**config.mk**
```make
export PLATFORM = asap7
export DESIGN_NAME = serial_subtractor_flat
export DESIGN_NICKNAME = d
export VERILOG_FILES = /design/src/rtl/serial_subtractor_if.sv /design/src/rtl/serial_subtractor.sv /design/src/flat_wrapper.sv
export SDC_FILE = /design/constraint.sdc
export NUM_CORES = 1
export LEC_CHECK = 0
export BUFFER_PORTS_ARGS = -buffer_cell BUFx4_ASAP7_75t_R
export CAP_MARGIN = 20
export CORE_ASPECT_RATIO = 1.5
export CORE_MARGIN = 1
export CORE_UTILIZATION = 55
export CORNER = TC
export CTS_CLUSTER_SIZE = 12
export DETAILED_ROUTE_END_ITERATION = 7
export PLACE_DENSITY = 0.78
export SYNTH_ARGS = -nofsm -noshare
export SYNTH_HDL_FRONTEND = slang
export SYNTH_SLANG_ARGS = --single-unit
```
**constraint.sdc**
```tcl
# times in ps, capacitances in fF
create_clock -name clk -period 590 [get_ports clk]
set_input_delay 29.5 -clock clk [delete_from_list [all_inputs] [get_ports clk]]
set_output_delay 29.5 -clock clk [all_outputs]
set_load 5 [all_outputs]
```
**src/rtl/serial_subtractor_if.sv**
```systemverilog
// Handshake and operand/result bundle for serial_subtractor.
// The optional ovf signal exists only when SERIAL_SUBTRACTOR_OVF_EN is defined.
interface serial_subtractor_if #(
    parameter int WIDTH = 8
);
    logic             start;
    logic [WIDTH-1:0] a;
    logic [WIDTH-1:0] b;
    logic             bin;
    logic             busy;
    logic             done;
    logic [WIDTH-1:0] diff;
    logic             bout;
    logic             zero;
`ifdef SERIAL_SUBTRACTOR_OVF_EN
    logic             ovf;

    modport master (output start, a, b, bin, input busy, done, diff, bout, zero, ovf);
    modport slave  (input start, a, b, bin, output busy, done, diff, bout, zero, ovf);
`else
    modport master (output start, a, b, bin, input busy, done, diff, bout, zero);
    modport slave  (input start, a, b, bin, output busy, done, diff, bout, zero);
`endif
endinterface

```
**src/rtl/serial_subtractor.sv**
```systemverilog
// Digit-serial subtractor: diff = a - b - bin, DIGIT bits per clock, LSB first.
// Optional signed-overflow flag enabled by defining SERIAL_SUBTRACTOR_OVF_EN.
module serial_subtractor #(
    parameter int WIDTH = 8,
    parameter int DIGIT = 1
) (
    input  logic                clk,
    input  logic                rst_n,
    serial_subtractor_if.slave  io_bus
);
    localparam int S     = WIDTH / DIGIT;
    localparam int CNT_W = (S > 1) ? $clog2(S) : 1;
    localparam logic [CNT_W-1:0] LAST = CNT_W'(S - 1);

    localparam logic [1:0] ST_IDLE = 2'd0;
    localparam logic [1:0] ST_RUN  = 2'd1;
    localparam logic [1:0] ST_DONE = 2'd2;

    generate
        if (WIDTH < 1 || DIGIT < 1 || (WIDTH % DIGIT) != 0) begin : g_param_err
            $error("serial_subtractor: DIGIT must be >= 1 and divide WIDTH exactly");
        end
    endgenerate

    logic [1:0]       r_state;
    logic [WIDTH-1:0] r_a;
    logic [WIDTH-1:0] r_b;
    logic [WIDTH-1:0] r_shadow;
    logic [WIDTH-1:0] r_diff;
    logic             r_borrow;
    logic             r_bout;
    logic             r_zero;
    logic             r_done;
    logic [CNT_W-1:0] r_cnt;
`ifdef SERIAL_SUBTRACTOR_OVF_EN
    logic             r_ovf;
`endif

    logic [DIGIT:0]   w_sub;
    logic [WIDTH-1:0] w_merged;
    logic             w_last;

    // One slice of the difference; the top bit of w_sub is the outgoing borrow.
    always_comb begin
        w_sub    = {1'b0, r_a[int'(r_cnt) * DIGIT +: DIGIT]}
                 - {1'b0, r_b[int'(r_cnt) * DIGIT +: DIGIT]}
                 - {{DIGIT{1'b0}}, r_borrow};
        w_merged = r_shadow;
        w_merged[int'(r_cnt) * DIGIT +: DIGIT] = w_sub[DIGIT-1:0];
    end

    assign w_last = (r_cnt == LAST);

    always_ff @(posedge clk) begin
        if (!rst_n) begin
            r_state  <= ST_IDLE;
            r_a      <= '0;
            r_b      <= '0;
            r_shadow <= '0;
            r_diff   <= '0;
            r_borrow <= 1'b0;
            r_bout   <= 1'b0;
            r_zero   <= 1'b0;
            r_done   <= 1'b0;
            r_cnt    <= '0;
`ifdef SERIAL_SUBTRACTOR_OVF_EN
            r_ovf    <= 1'b0;
`endif
        end else begin
            case (r_state)
                ST_IDLE: begin
                    if (io_bus.start) begin
                        r_a      <= io_bus.a;
                        r_b      <= io_bus.b;
                        r_borrow <= io_bus.bin;
                        r_cnt    <= '0;
                        r_state  <= ST_RUN;
                    end
                end
                ST_RUN: begin
                    r_shadow <= w_merged;
                    r_borrow <= w_sub[DIGIT];
                    r_cnt    <= w_last ? '0 : r_cnt + 1'b1;
                    // Visible results change only here, so partial sums never leak out.
                    if (w_last) begin
                        r_diff  <= w_merged;
                        r_bout  <= w_sub[DIGIT];
                        r_zero  <= (w_merged == '0);
                        r_done  <= 1'b1;
                        r_state <= ST_DONE;
`ifdef SERIAL_SUBTRACTOR_OVF_EN
                        r_ovf   <= (r_a[WIDTH-1] != r_b[WIDTH-1]) &&
                                   (w_merged[WIDTH-1] != r_a[WIDTH-1]);
`endif
                    end
                end
                ST_DONE: begin
                    r_done  <= 1'b0;
                    r_state <= ST_IDLE;
                end
                default: begin
                    r_done  <= 1'b0;
                    r_state <= ST_IDLE;
                end
            endcase
        end
    end

    assign io_bus.busy = (r_state != ST_IDLE);
    assign io_bus.done = r_done;
    assign io_bus.diff = r_diff;
    assign io_bus.bout = r_bout;
    assign io_bus.zero = r_zero;
`ifdef SERIAL_SUBTRACTOR_OVF_EN
    assign io_bus.ovf  = r_ovf;
`endif
endmodule

```
**src/flat_wrapper.sv**
```systemverilog
// flat-port wrapper written by rule: the top's interface ports become plain ports
module serial_subtractor_flat 
#(
    parameter int WIDTH = 8,
    parameter int DIGIT = 1
)
  (clk, rst_n, io_bus_start, io_bus_a, io_bus_b, io_bus_bin, io_bus_busy, io_bus_done, io_bus_diff, io_bus_bout, io_bus_zero);
  serial_subtractor_if #(.WIDTH(WIDTH)) io_bus_i ();
  input  logic clk;
  input  logic rst_n;
  input wire logic [$bits(io_bus_i.start)-1:0] io_bus_start;
  input wire logic [$bits(io_bus_i.a)-1:0] io_bus_a;
  input wire logic [$bits(io_bus_i.b)-1:0] io_bus_b;
  input wire logic [$bits(io_bus_i.bin)-1:0] io_bus_bin;
  output wire logic [$bits(io_bus_i.busy)-1:0] io_bus_busy;
  output wire logic [$bits(io_bus_i.done)-1:0] io_bus_done;
  output wire logic [$bits(io_bus_i.diff)-1:0] io_bus_diff;
  output wire logic [$bits(io_bus_i.bout)-1:0] io_bus_bout;
  output wire logic [$bits(io_bus_i.zero)-1:0] io_bus_zero;
  assign io_bus_i.start = io_bus_start;
  assign io_bus_i.a = io_bus_a;
  assign io_bus_i.b = io_bus_b;
  assign io_bus_i.bin = io_bus_bin;
  assign io_bus_busy = io_bus_i.busy;
  assign io_bus_done = io_bus_i.done;
  assign io_bus_diff = io_bus_i.diff;
  assign io_bus_bout = io_bus_i.bout;
  assign io_bus_zero = io_bus_i.zero;
  serial_subtractor #(.WIDTH(WIDTH), .DIGIT(DIGIT)) u_core (.clk(clk), .rst_n(rst_n), .io_bus(io_bus_i));
endmodule
```
==> flow_summary.yaml, run 1 <==
clock_network:
  h-tree-depth: 2
  cts_setup_buffers: 0
  cts_made_buffers: 5
  clockBufferDepth: 2
  cts.hold.buffers_added: 0
  cts_tree: "built"
  clock_latency_ps: 54
  cts.sinks: 41
  cts_root_buf: "BUFx2"
  clkTransAtPathRegs_ps: 34
  cts_repair_resize_count: 0
critical_path:
  cpPeakStageDelay_ps: 124
  worstPathRequired_ps: 632
  critPathKind: "reg -> reg"
  crit_arrival_ps: 564
  cp_num_buf_inv: 2
  crit_path_frequent_cell: "AO21x1"
  r2r_end: "u_core.io_bus.zero"
  r2r_setup_slack_ps: 68
  r2r_cells: 12
  endpoint_kind: "flop"
  path_max_fanout: 14
  critical_path.top_delay_family: "compound AO/OA/AOI/OAI gates"
  cpMaxStageDelayCell: "FAx1"
  r2r_start: "u_core.r_cnt[1]"
  cp-start-kind: "flop"
  crit_chain: "BUFx3 > OR2x2 > OA222x2 > AND2x2 > AO21x1 > FAx1 > INVx1 > AO32x1 > AO21x1 > AO21x1 > OA21x2 > AO21x1"
global_route:
  m4_usage: 0.0289
  overflow: 0
  grt_start_max_net_pins: 38
  grt_pass1_wl_um: 824
  grt.m3_usage: 0.162
  grt_pass1_vias: 1999
  busiest_layer: "M3"
  grt_usage: 0.0739
  grt_use_m2: 0.140
placement:
  portBuffers: 31
  dp_cells: 306
  pre_cts_ws_ps: 73.0
  gp_congestion: 0.509
  dp_hpwl_um: 363
floorplanning:
  start_util: 0.573
  std_cell_rows: 32
  die_w_um: 7.97
  pin_count: 32
  die_y_um: 11.0
  core_um2: 51.3
  die_area_um2: 87.3
finish:
  fin_util: 0.654
  fill_cells: 320
  layout-drive-gt1-share: 0.412
  multiInputGateArea_um2: 14.7
  fin_nets: 270
  synthToLayoutAreaGrowth_pct: 14.1
  instances_no_fill: 314
  diodes: 0
  layout.area.seq_um2: 12.0
sta:
  hold_violations: 0
  relSlewSlack: 0.510
  timing.final.ws_setup_ps: 68.1
  rsz0062_at_grt: "no"
  slew_viol_final: 0
  min_period_ps: 522
  clock_skew_ps: 4.51
  setup_violations: 0
  max_freq_ghz: 1.92
  fin_crit_sh: 0.885
  fin_setup_tns_ps: 0
  worst_pin_slew_ps: 157
outcome:
  outcome: "finished, final reports clean"
detailed_routing:
  num_vias: 1989
  wl_m3_um: 265
  ant_nets: 0
  drcViolationCount: 0
  m2_length_um: 168
  dr.pass1.iters: 2
  vias_per_cell: 6.33
  wl_m4_um: 41
  drtIter0Drc: 76
  wl_per_cell_um: 1.56
  wl_um: 491
worst_hold_path:
  hold-path-cell-count: 2
  hold_path_class: "in -> reg"
  hold_start: "io_bus_b[4]"
  hold_end: "u_core.r_b[4]"
synthesis:
  synthCells: 227
  synth_seq_cells: 41
  syn_area_um2: 29.4
  syn-num-nets: 248
  syn-mean-instance-area_um2: 0.130
  synth-seq-area-share: 0.406
  ys_types: 27
  yosysWarnings: 1
power_and_ir_drop:
  combPwrFrac: 0.204
  power.leakage_nw: 30.0
  switching_power_mw: 0.0439
  seq_power_share: 0.558
  power.density_mw_per_mm2: 4810
  p_total_mw: 0.161
  p_int_mw: 0.117
  p_clk_frac: 0.238
  ir_worst_vdd_mv: 1.19
  p_sw_frac: 0.272
flow_run:
  cap_violations: 0
-- routing by layer --
metal,part of all wire,vias to the layer above
M1,-,821
M2,0.34,1057
M3,0.54,92
M4,0.084,19
M5,0.033,0
M6,0,0
M7,0,-
-- worst reg2reg max path: cells and delay by family, from the launching register on --
family	cells	stage delay, ps
AO/OA/AOI/OAI	7	170
adder cells (fa/ha/maj)	1	125
buffers and inverters	2	91
flip-flops	1	66
AND/OR/NAND/NOR	2	60
-- layout make-up --
| type | instances | share of cell area |
|---|---|---|
| Multi-Input combinational cell | 143 | 0.439 |
| Sequential cell | 41 | 0.356 |
| Timing Repair Buffer | 33 | 0.0995 |
| Tap cell | 64 | 0.0556 |
| Inverter | 25 | 0.0326 |
| Clock buffer | 8 | 0.0174 |
-- worst max path at each step --
| stage | depth (start not counted) | slack [ps] | to | from |
|---|---|---|---|---|
| floorplan | 13 | 110 | u_core.io_bus.zero | u_core.r_cnt[1] |
| global placement | 12 | 79 | u_core.io_bus.zero | u_core.r_cnt[1] |
| detailed placement | 12 | 73 | u_core.io_bus.zero | u_core.r_cnt[1] |
| CTS | 12 | 69 | u_core.io_bus.zero | u_core.r_cnt[1] |
| global route | 12 | 47 | u_core.io_bus.zero | u_core.r_cnt[1] |
| finish | 12 | 68 | u_core.io_bus.zero | u_core.r_cnt[1] |
-- cell usage after synthesis --
cell type,n,share of area
DFFHQNx1,41,0.41
AOI21x1,2,0.0079
OA211x2,29,0.11
OR2x2,7,0.021
AND4x1,3,0.010
BUFx3,3,0.0089
OA222x2,4,0.024
NAND2x2,2,0.0099
OAI21x1,2,0.0079
NOR2x1,9,0.027
OR4x1,1,0.0035
AND2x2,13,0.039
NAND2x1,26,0.077
AO21x1,16,0.048
AOI211x1,3,0.018
OR3x2,1,0.0035
AO32x1,3,0.012
OA21x2,6,0.021
INVx1,25,0.037
OAI22x1,1,0.0050
AND3x1,8,0.024
BUFx6f,4,0.020
OR3x1,4,0.012
BUFx2,11,0.027
NOR3x1,1,0.0055
FAx1,1,0.0069
OR5x1,1,0.0040
-- cell families after synthesis --
family                     Yosys count  share of synthesized area
and+or+nand+nor                     76                      0.236
AOI/OAI and AO/OA                   66                      0.258
buffers and inverters               43                     0.0932
DFF                                 41                      0.406
adders and majority gates            1                    0.00694
-- sequential cells by signal (all words and copies together) (netlist names) --
register,cells
u_core.io_bus.done,1
u_core.r_shadow,8
u_core.r_borrow,1
u_core.r_a,8
u_core.r_state,2
u_core.io_bus.bout,1
u_core.r_b,8
u_core.r_cnt,3
u_core.io_bus.diff,8
u_core.io_bus.zero,1
-- layout by cell type (no fill, tap or decap), drive strengths merged, types with 6 or more instances in the layout --
master / count
OA21: 6
NOR2: 9
DFFHQN: 41
AND2: 13
AO21: 16
INV: 25
OA211: 29
NAND2: 28
AND3: 8
BUF: 41
OR2: 7
-- power by group through the flow --
| stage | clock network [mW] | registers, mW | logic (mW) |
|---|---|---|---|
| after global placement | 0 | 0.0937 | 0.0324 |
| after floorplan | 0 | 0.0928 | 0.0287 |
| after detailed placement | 0 | 0.0936 | 0.0327 |
| after global routing | 0.0416 | 0.0902 | 0.0344 |
| final | 0.0385 | 0.0900 | 0.0329 |
| after CTS | 0.0391 | 0.0900 | 0.0329 |
-- per-stage QoR --
| stage | instance area (um2) | hold WS (ps) |
|---|---|---|
| final | 33.6 | 10.6 |
| after global routing | 33.6 | 5.73 |
| after CTS | 33.6 | 9.22 |
| after detailed placement | 33.0 | 58.4 |
| after global placement | 33.0 | 58.6 |
| after floorplan | 29.4 | 48.9 |
No activity file was read; power rests on OpenSTA's default activity.
==> inputs of run 2 (changes only) <==
--- a/config.mk
+++ b/config.mk
@@ -9,7 +9,7 @@
 export CAP_MARGIN = 20
 export CORE_ASPECT_RATIO = 1.5
 export CORE_MARGIN = 1
-export CORE_UTILIZATION = 55
+export CORE_UTILIZATION = 52
 export CORNER = TC
 export CTS_CLUSTER_SIZE = 12
 export DETAILED_ROUTE_END_ITERATION = 7
==> constraint.sdc (replaced) <==
# times in ps, capacitances in fF
create_clock -name clk -period 470 [get_ports clk]
set_input_delay 23.5 -clock clk [delete_from_list [all_inputs] [get_ports clk]]
set_output_delay 23.5 -clock clk [all_outputs]
set_load 5 [all_outputs]
==> run 2 against run 1 <==
Effect of this change: sequential share of layout area decreased by 1.6 points; die area increased by 4.5%; cell area increased by 4.8%; clock power increased by 27%; combinational power increased by 43%; cell count increased by 6.7%; worst hold slack got worse by 6.6 ps; largest power group unchanged.
==> flow_summary.yaml, run 2 (synthesis results as in run 1) <==
detailed_routing:
  wl_m4_um: 37
  vias_per_cell: 6.16
  wl_per_cell_um: 1.48
  num_vias: 2062
  wl_m3_um: 264
  drcViolationCount: 0
  drtIter0Drc: 36
  ant_nets: 0
  wl_um: 496
  m2_length_um: 180
  dr.pass1.iters: 4
outcome:
  outcome: "finished, final reports clean"
finish:
  mostFrequentLayoutCells: "DFFHQNx1, BUFx4, OA211x2"
  fill_cells: 297
  fin_nets: 289
  layout-drive-gt1-share: 0.461
  diodes: 0
  final_common_cell: "DFFHQNx1"
  multiInputGateArea_um2: 14.8
  layout.area.seq_um2: 12.0
  instances_no_fill: 335
  synthToLayoutAreaGrowth_pct: 19.5
sta:
  min_period_ps: 441
  max_freq_ghz: 2.27
  holdWs_ps: 4.00
  slew_viol_final: 0
  rsz0062_at_grt: "no"
  setup_violations: 0
  relSlewSlack: 0.559
  fin_crit_sh: 0.938
  worst_pin_slew_ps: 141
  clock_skew_ps: 5.32
  hold_violations: 0
  timing.final.ws_setup_ps: 29.3
floorplanning:
  core_um2: 54.4
  std_cell_rows: 33
  die_y_um: 11.2
  pin_count: 32
  die_w_um: 8.14
  start_util: 0.541
  die_area_um2: 91.3
placement:
  portBuffers: 31
  gp_congestion: 0.509
  dp_cells: 311
  pre_cts_ws_ps: -41.5
  dp_hpwl_um: 364
clock_network:
  cts_root_buf: "BUFx2"
  h-tree-depth: 2
  cts_repair_resize_count: 0
  clock_latency_ps: 54
  cts_tree: "built"
  clkTransAtPathRegs_ps: 35
  cts.sinks: 41
  clockBufferDepth: 2
  cts_made_buffers: 5
global_route:
  grt_pass1_wl_um: 846
  grt_start_max_net_pins: 38
  grt_usage: 0.0717
  overflow: 0
  grt_pass1_vias: 1915
power_and_ir_drop:
  switching_power_mw: 0.0569
  combPwrFrac: 0.225
  p_sw_frac: 0.272
  p_total_mw: 0.209
  p_clk_frac: 0.233
  ir_worst_vdd_mv: 1.25
  p_int_mw: 0.152
  power.density_mw_per_mm2: 5940
  power.leakage_nw: 31.9
  seq_power_share: 0.541
critical_path:
  crit_arrival_ps: 483
  crit_chain: "INVx2 > BUFx3 > OA222x2 > AND2x2 > AOI21x1 > FAx1 > BUFx3 > NOR2x1 > AND3x1 > AOI21x1 > NOR3x1 > AND3x1 > AO21x1"
  worstPathRequired_ps: 512
  path_max_fanout: 10
  cpMaxStageDelayCell: "DFFHQNx1"
  endpoint_kind: "flop"
  critPathKind: "reg -> reg"
  r2r_setup_slack_ps: 29
  cp-start-kind: "flop"
  cpPeakStageDelay_ps: 85
flow_run:
  cap_violations: 0
worst_hold_path:
  hold_path_class: "in -> reg"
## run 2: cell count changes in the layout (fill, tap and decap cells not counted), sizes merged
cell and change:
BUF +19
## run 2: path summary, 6_finish.rpt
| kind | cells after the start | from | end |
|---|---|---|---|
| worst max-delay path | 13 | u_core.r_cnt[0] | u_core.io_bus.zero |
| worst min-delay path | 2 | io_bus_b[7] | u_core.r_b[7] |
| worst max register to register | 13 | u_core.r_cnt[0] | u_core.io_bus.zero |
| worst min register to register | 1 | u_core.r_borrow | u_core.r_borrow |
## run 2: layer usage
metal / global-route usage / vias to the layer above / share of wire
M1: - / 859 / -
M2: 0.140 / 1098 / 0.36
M3: 0.156 / 85 / 0.53
M4: 0.0279 / 20 / 0.075
M5: 0.0245 / 0 / 0.026
M6: 0 / 0 / 0
M7: 0 / - / 0
## run 2: layout make-up
cell class                      count  area share
Clock buffer                        8      0.0166
Inverter                           25      0.0315
Multi-Input combinational cell    143       0.420
Sequential cell                    41       0.340
Tap cell                           66      0.0547
Timing Repair Buffer               52       0.137
## run 2: critical path: cells and delay by family (launching register included)
kind	cells	cell delay (ps)
fa+ha+maj	1	59
compound gates	4	81
buf+inv	3	90
flops	1	85
simple gates	5	112
## run 2: metrics by stage
stage	util	setup TNS, ps	area, um2
floorplan	-	0	29.5
global placement	0.614	-46.4	33.4
detailed placement	0.614	-58.3	33.4
CTS	0.629	0	34.2
global route	0.647	0	35.2
finish	0.647	0	35.2
## run 2: power groups by stage
stage          sequential [mW]  combinational [mW]  clock (mW)
2_1_floorplan            0.116              0.0364           0
3_3_place_gp             0.118              0.0410           0
3_5_place_dp             0.118              0.0414           0
4_1_cts                  0.113              0.0453      0.0492
5_1_grt                  0.113              0.0491      0.0522
6_report                 0.113              0.0471      0.0488
## run 2: what timing repair did
action | 4_1_cts | 5_1_grt
hold endpoints to repair | 0 | 13
endpoints found under the setup margin | 3 | 0
setup buffers | 3 | 0
hold buffers | 0 | 13
==> inputs of run 3 (changes only) <==
==> constraint.sdc (replaced) <==
# times in ps, capacitances in fF
create_clock -name clk -period 470 [get_ports clk]
set_input_delay 47 -clock clk [delete_from_list [all_inputs] [get_ports clk]]
set_output_delay 47 -clock clk [all_outputs]
set_load 5 [all_outputs]
==> run 3 against run 2 <==
Effect of this change: via count is 2.7% lower; die area stayed put; wire length is 1.6% lower; first-iteration DRC count is 14% higher; total power is 0.94% lower; worst hold slack better by 23 ps; sequential share of layout area is 0.94 points higher; cell area is 2.7% lower; non-clock buffer count is 13 lower; count of clock-buffer cells in the layout stayed put; critical path type unchanged; largest cell class unchanged; largest power group unchanged.
==> flow_summary.yaml, run 3 (synthesis results as in run 1) <==
outcome:
  outcome: "finished, final reports clean"
critical_path:
  crit_arrival_ps: 483
  cpPeakStageDelay_ps: 85
  path_max_fanout: 10
  cp_num_buf_inv: 3
  crit_chain: "INVx2 > BUFx3 > OA222x2 > AND2x2 > AOI21x1 > FAx1 > BUFx3 > NOR2x1 > AND3x1 > AOI21x1 > NOR3x1 > AND3x1 > AO21x1"
  cp-start-kind: "flop"
  critical_path.top_delay_family: "simple AND/OR/NAND/NOR gates"
  endpoint_kind: "flop"
  cpMaxStageDelayCell: "DFFHQNx1"
  critPathKind: "reg -> reg"
  r2r_setup_slack_ps: 29
  worstPathRequired_ps: 512
detailed_routing:
  dr.pass1.iters: 2
  wl_per_cell_um: 1.52
  ant_nets: 0
  vias_per_cell: 6.23
  wl_um: 488
  drcViolationCount: 0
  drtIter0Drc: 41
  num_vias: 2006
power_and_ir_drop:
  power.leakage_nw: 31.0
  power.density_mw_per_mm2: 6050
  ir_worst_vdd_mv: 1.25
  seq_power_share: 0.546
  combPwrFrac: 0.219
  p_int_mw: 0.151
  switching_power_mw: 0.0563
  p_sw_frac: 0.272
  p_clk_frac: 0.235
clock_network:
  cts_repair_resize_count: 0
  clkTransAtPathRegs_ps: 35
  cts_tree: "built"
  clock_latency_ps: 54
  h-tree-depth: 2
  cts.hold.buffers_added: 0
  cts_made_buffers: 5
  cts.sinks: 41
  cts_root_buf: "BUFx2"
  cts_setup_buffers: 3
  clockBufferDepth: 2
global_route:
  grt_usage: 0.0717
  grt_pass1_vias: 1915
  grt_start_max_net_pins: 38
  grt_pass1_wl_um: 846
  overflow: 0
floorplanning:
  die_area_um2: 91.3
  die_y_um: 11.2
  pin_count: 32
  core_um2: 54.4
  std_cell_rows: 33
  start_util: 0.541
  die_w_um: 8.14
sta:
  worst_pin_slew_ps: 141
  relSlewSlack: 0.558
  setup_violations: 0
  fin_crit_sh: 0.938
  hold_violations: 0
  clock_skew_ps: 5.01
  slew_viol_final: 0
  rsz0062_at_grt: "no"
  max_freq_ghz: 2.27
  min_period_ps: 441
finish:
  fin_util: 0.629
  mostFrequentLayoutCells: "DFFHQNx1, BUFx4, OA211x2"
  fin_nets: 276
  fill_cells: 306
  layout-drive-gt1-share: 0.434
  multiInputGateArea_um2: 14.8
  final_common_cell: "DFFHQNx1"
  instances_no_fill: 322
  layout.area.seq_um2: 12.0
  synthToLayoutAreaGrowth_pct: 16.3
  diodes: 0
placement:
  dp_cells: 311
  gp_congestion: 0.509
  portBuffers: 31
  dp_hpwl_um: 364
flow_run:
  cap_violations: 0
worst_hold_path:
  hold_path_class: "in -> reg"
[run 3: through the flow]
step | setup WS [ps] | setup TNS (ps) | power (mW) | cell area, um2 | hold WS, ps
after floorplan | 0.908 | 0 | 0.153 | 29.5 | 56.4
after detailed placement | -41.5 | -58.3 | 0.159 | 33.4 | 59.5
after global placement | -34.0 | -46.4 | 0.159 | 33.4 | 58.4
after CTS | 32.6 | 0 | 0.208 | 34.2 | 26.5
after global routing | 11.4 | 0 | 0.213 | 34.2 | 22.5
final | 29.2 | 0 | 0.207 | 34.2 | 27.4
[run 3: worst reg2reg max path, delay by kind of cell, from the launching register on]
kind,cells,stage delay (ps)
buffers and inverters,3,91
AND/OR/NAND/NOR,5,112
flip-flops,1,85
AO/OA/AOI/OAI,4,82
adder cells (fa/ha/maj),1,59
[run 3: metal layers]
| layer | GRT usage | vias up | routed length (um) | share of wire |
|---|---|---|---|---|
| M1 | - | 833 | - | - |
| M7 | 0 | - | 0 | 0 |
| M2 | 0.140 | 1057 | 179 | 0.37 |
| M6 | 0 | 0 | 0 | 0 |
| M3 | 0.156 | 94 | 258 | 0.53 |
| M5 | 0.0245 | 0 | 16 | 0.033 |
| M4 | 0.0279 | 22 | 33 | 0.068 |
[run 3: final timing paths]
kind                   start                  to  cells past startpoint
min reg2reg  u_core.r_borrow     u_core.r_borrow                      1
min              io_bus_a[0]       u_core.r_a[0]                      2
max reg2reg  u_core.r_cnt[0]  u_core.io_bus.zero                     13
max          u_core.r_cnt[0]  u_core.io_bus.zero                     13
[run 3: area by class of cell]
cell class	count	share of cell area
clock buffer	8	0.0170
inverter	25	0.0324
multi-input combinational	143	0.432
sequential	41	0.349
tap	66	0.0562
timing repair buffer	39	0.113
[run 3: power groups by stage]
| stage | clock network [mW] | registers, mW | logic [mW] |
|---|---|---|---|
| 2_1_floorplan | 0 | 0.116 | 0.0364 |
| 3_3_place_gp | 0 | 0.118 | 0.0410 |
| 3_5_place_dp | 0 | 0.118 | 0.0414 |
| 4_1_cts | 0.0492 | 0.113 | 0.0453 |
| 5_1_grt | 0.0525 | 0.113 | 0.0472 |
| 6_report | 0.0486 | 0.113 | 0.0453 |
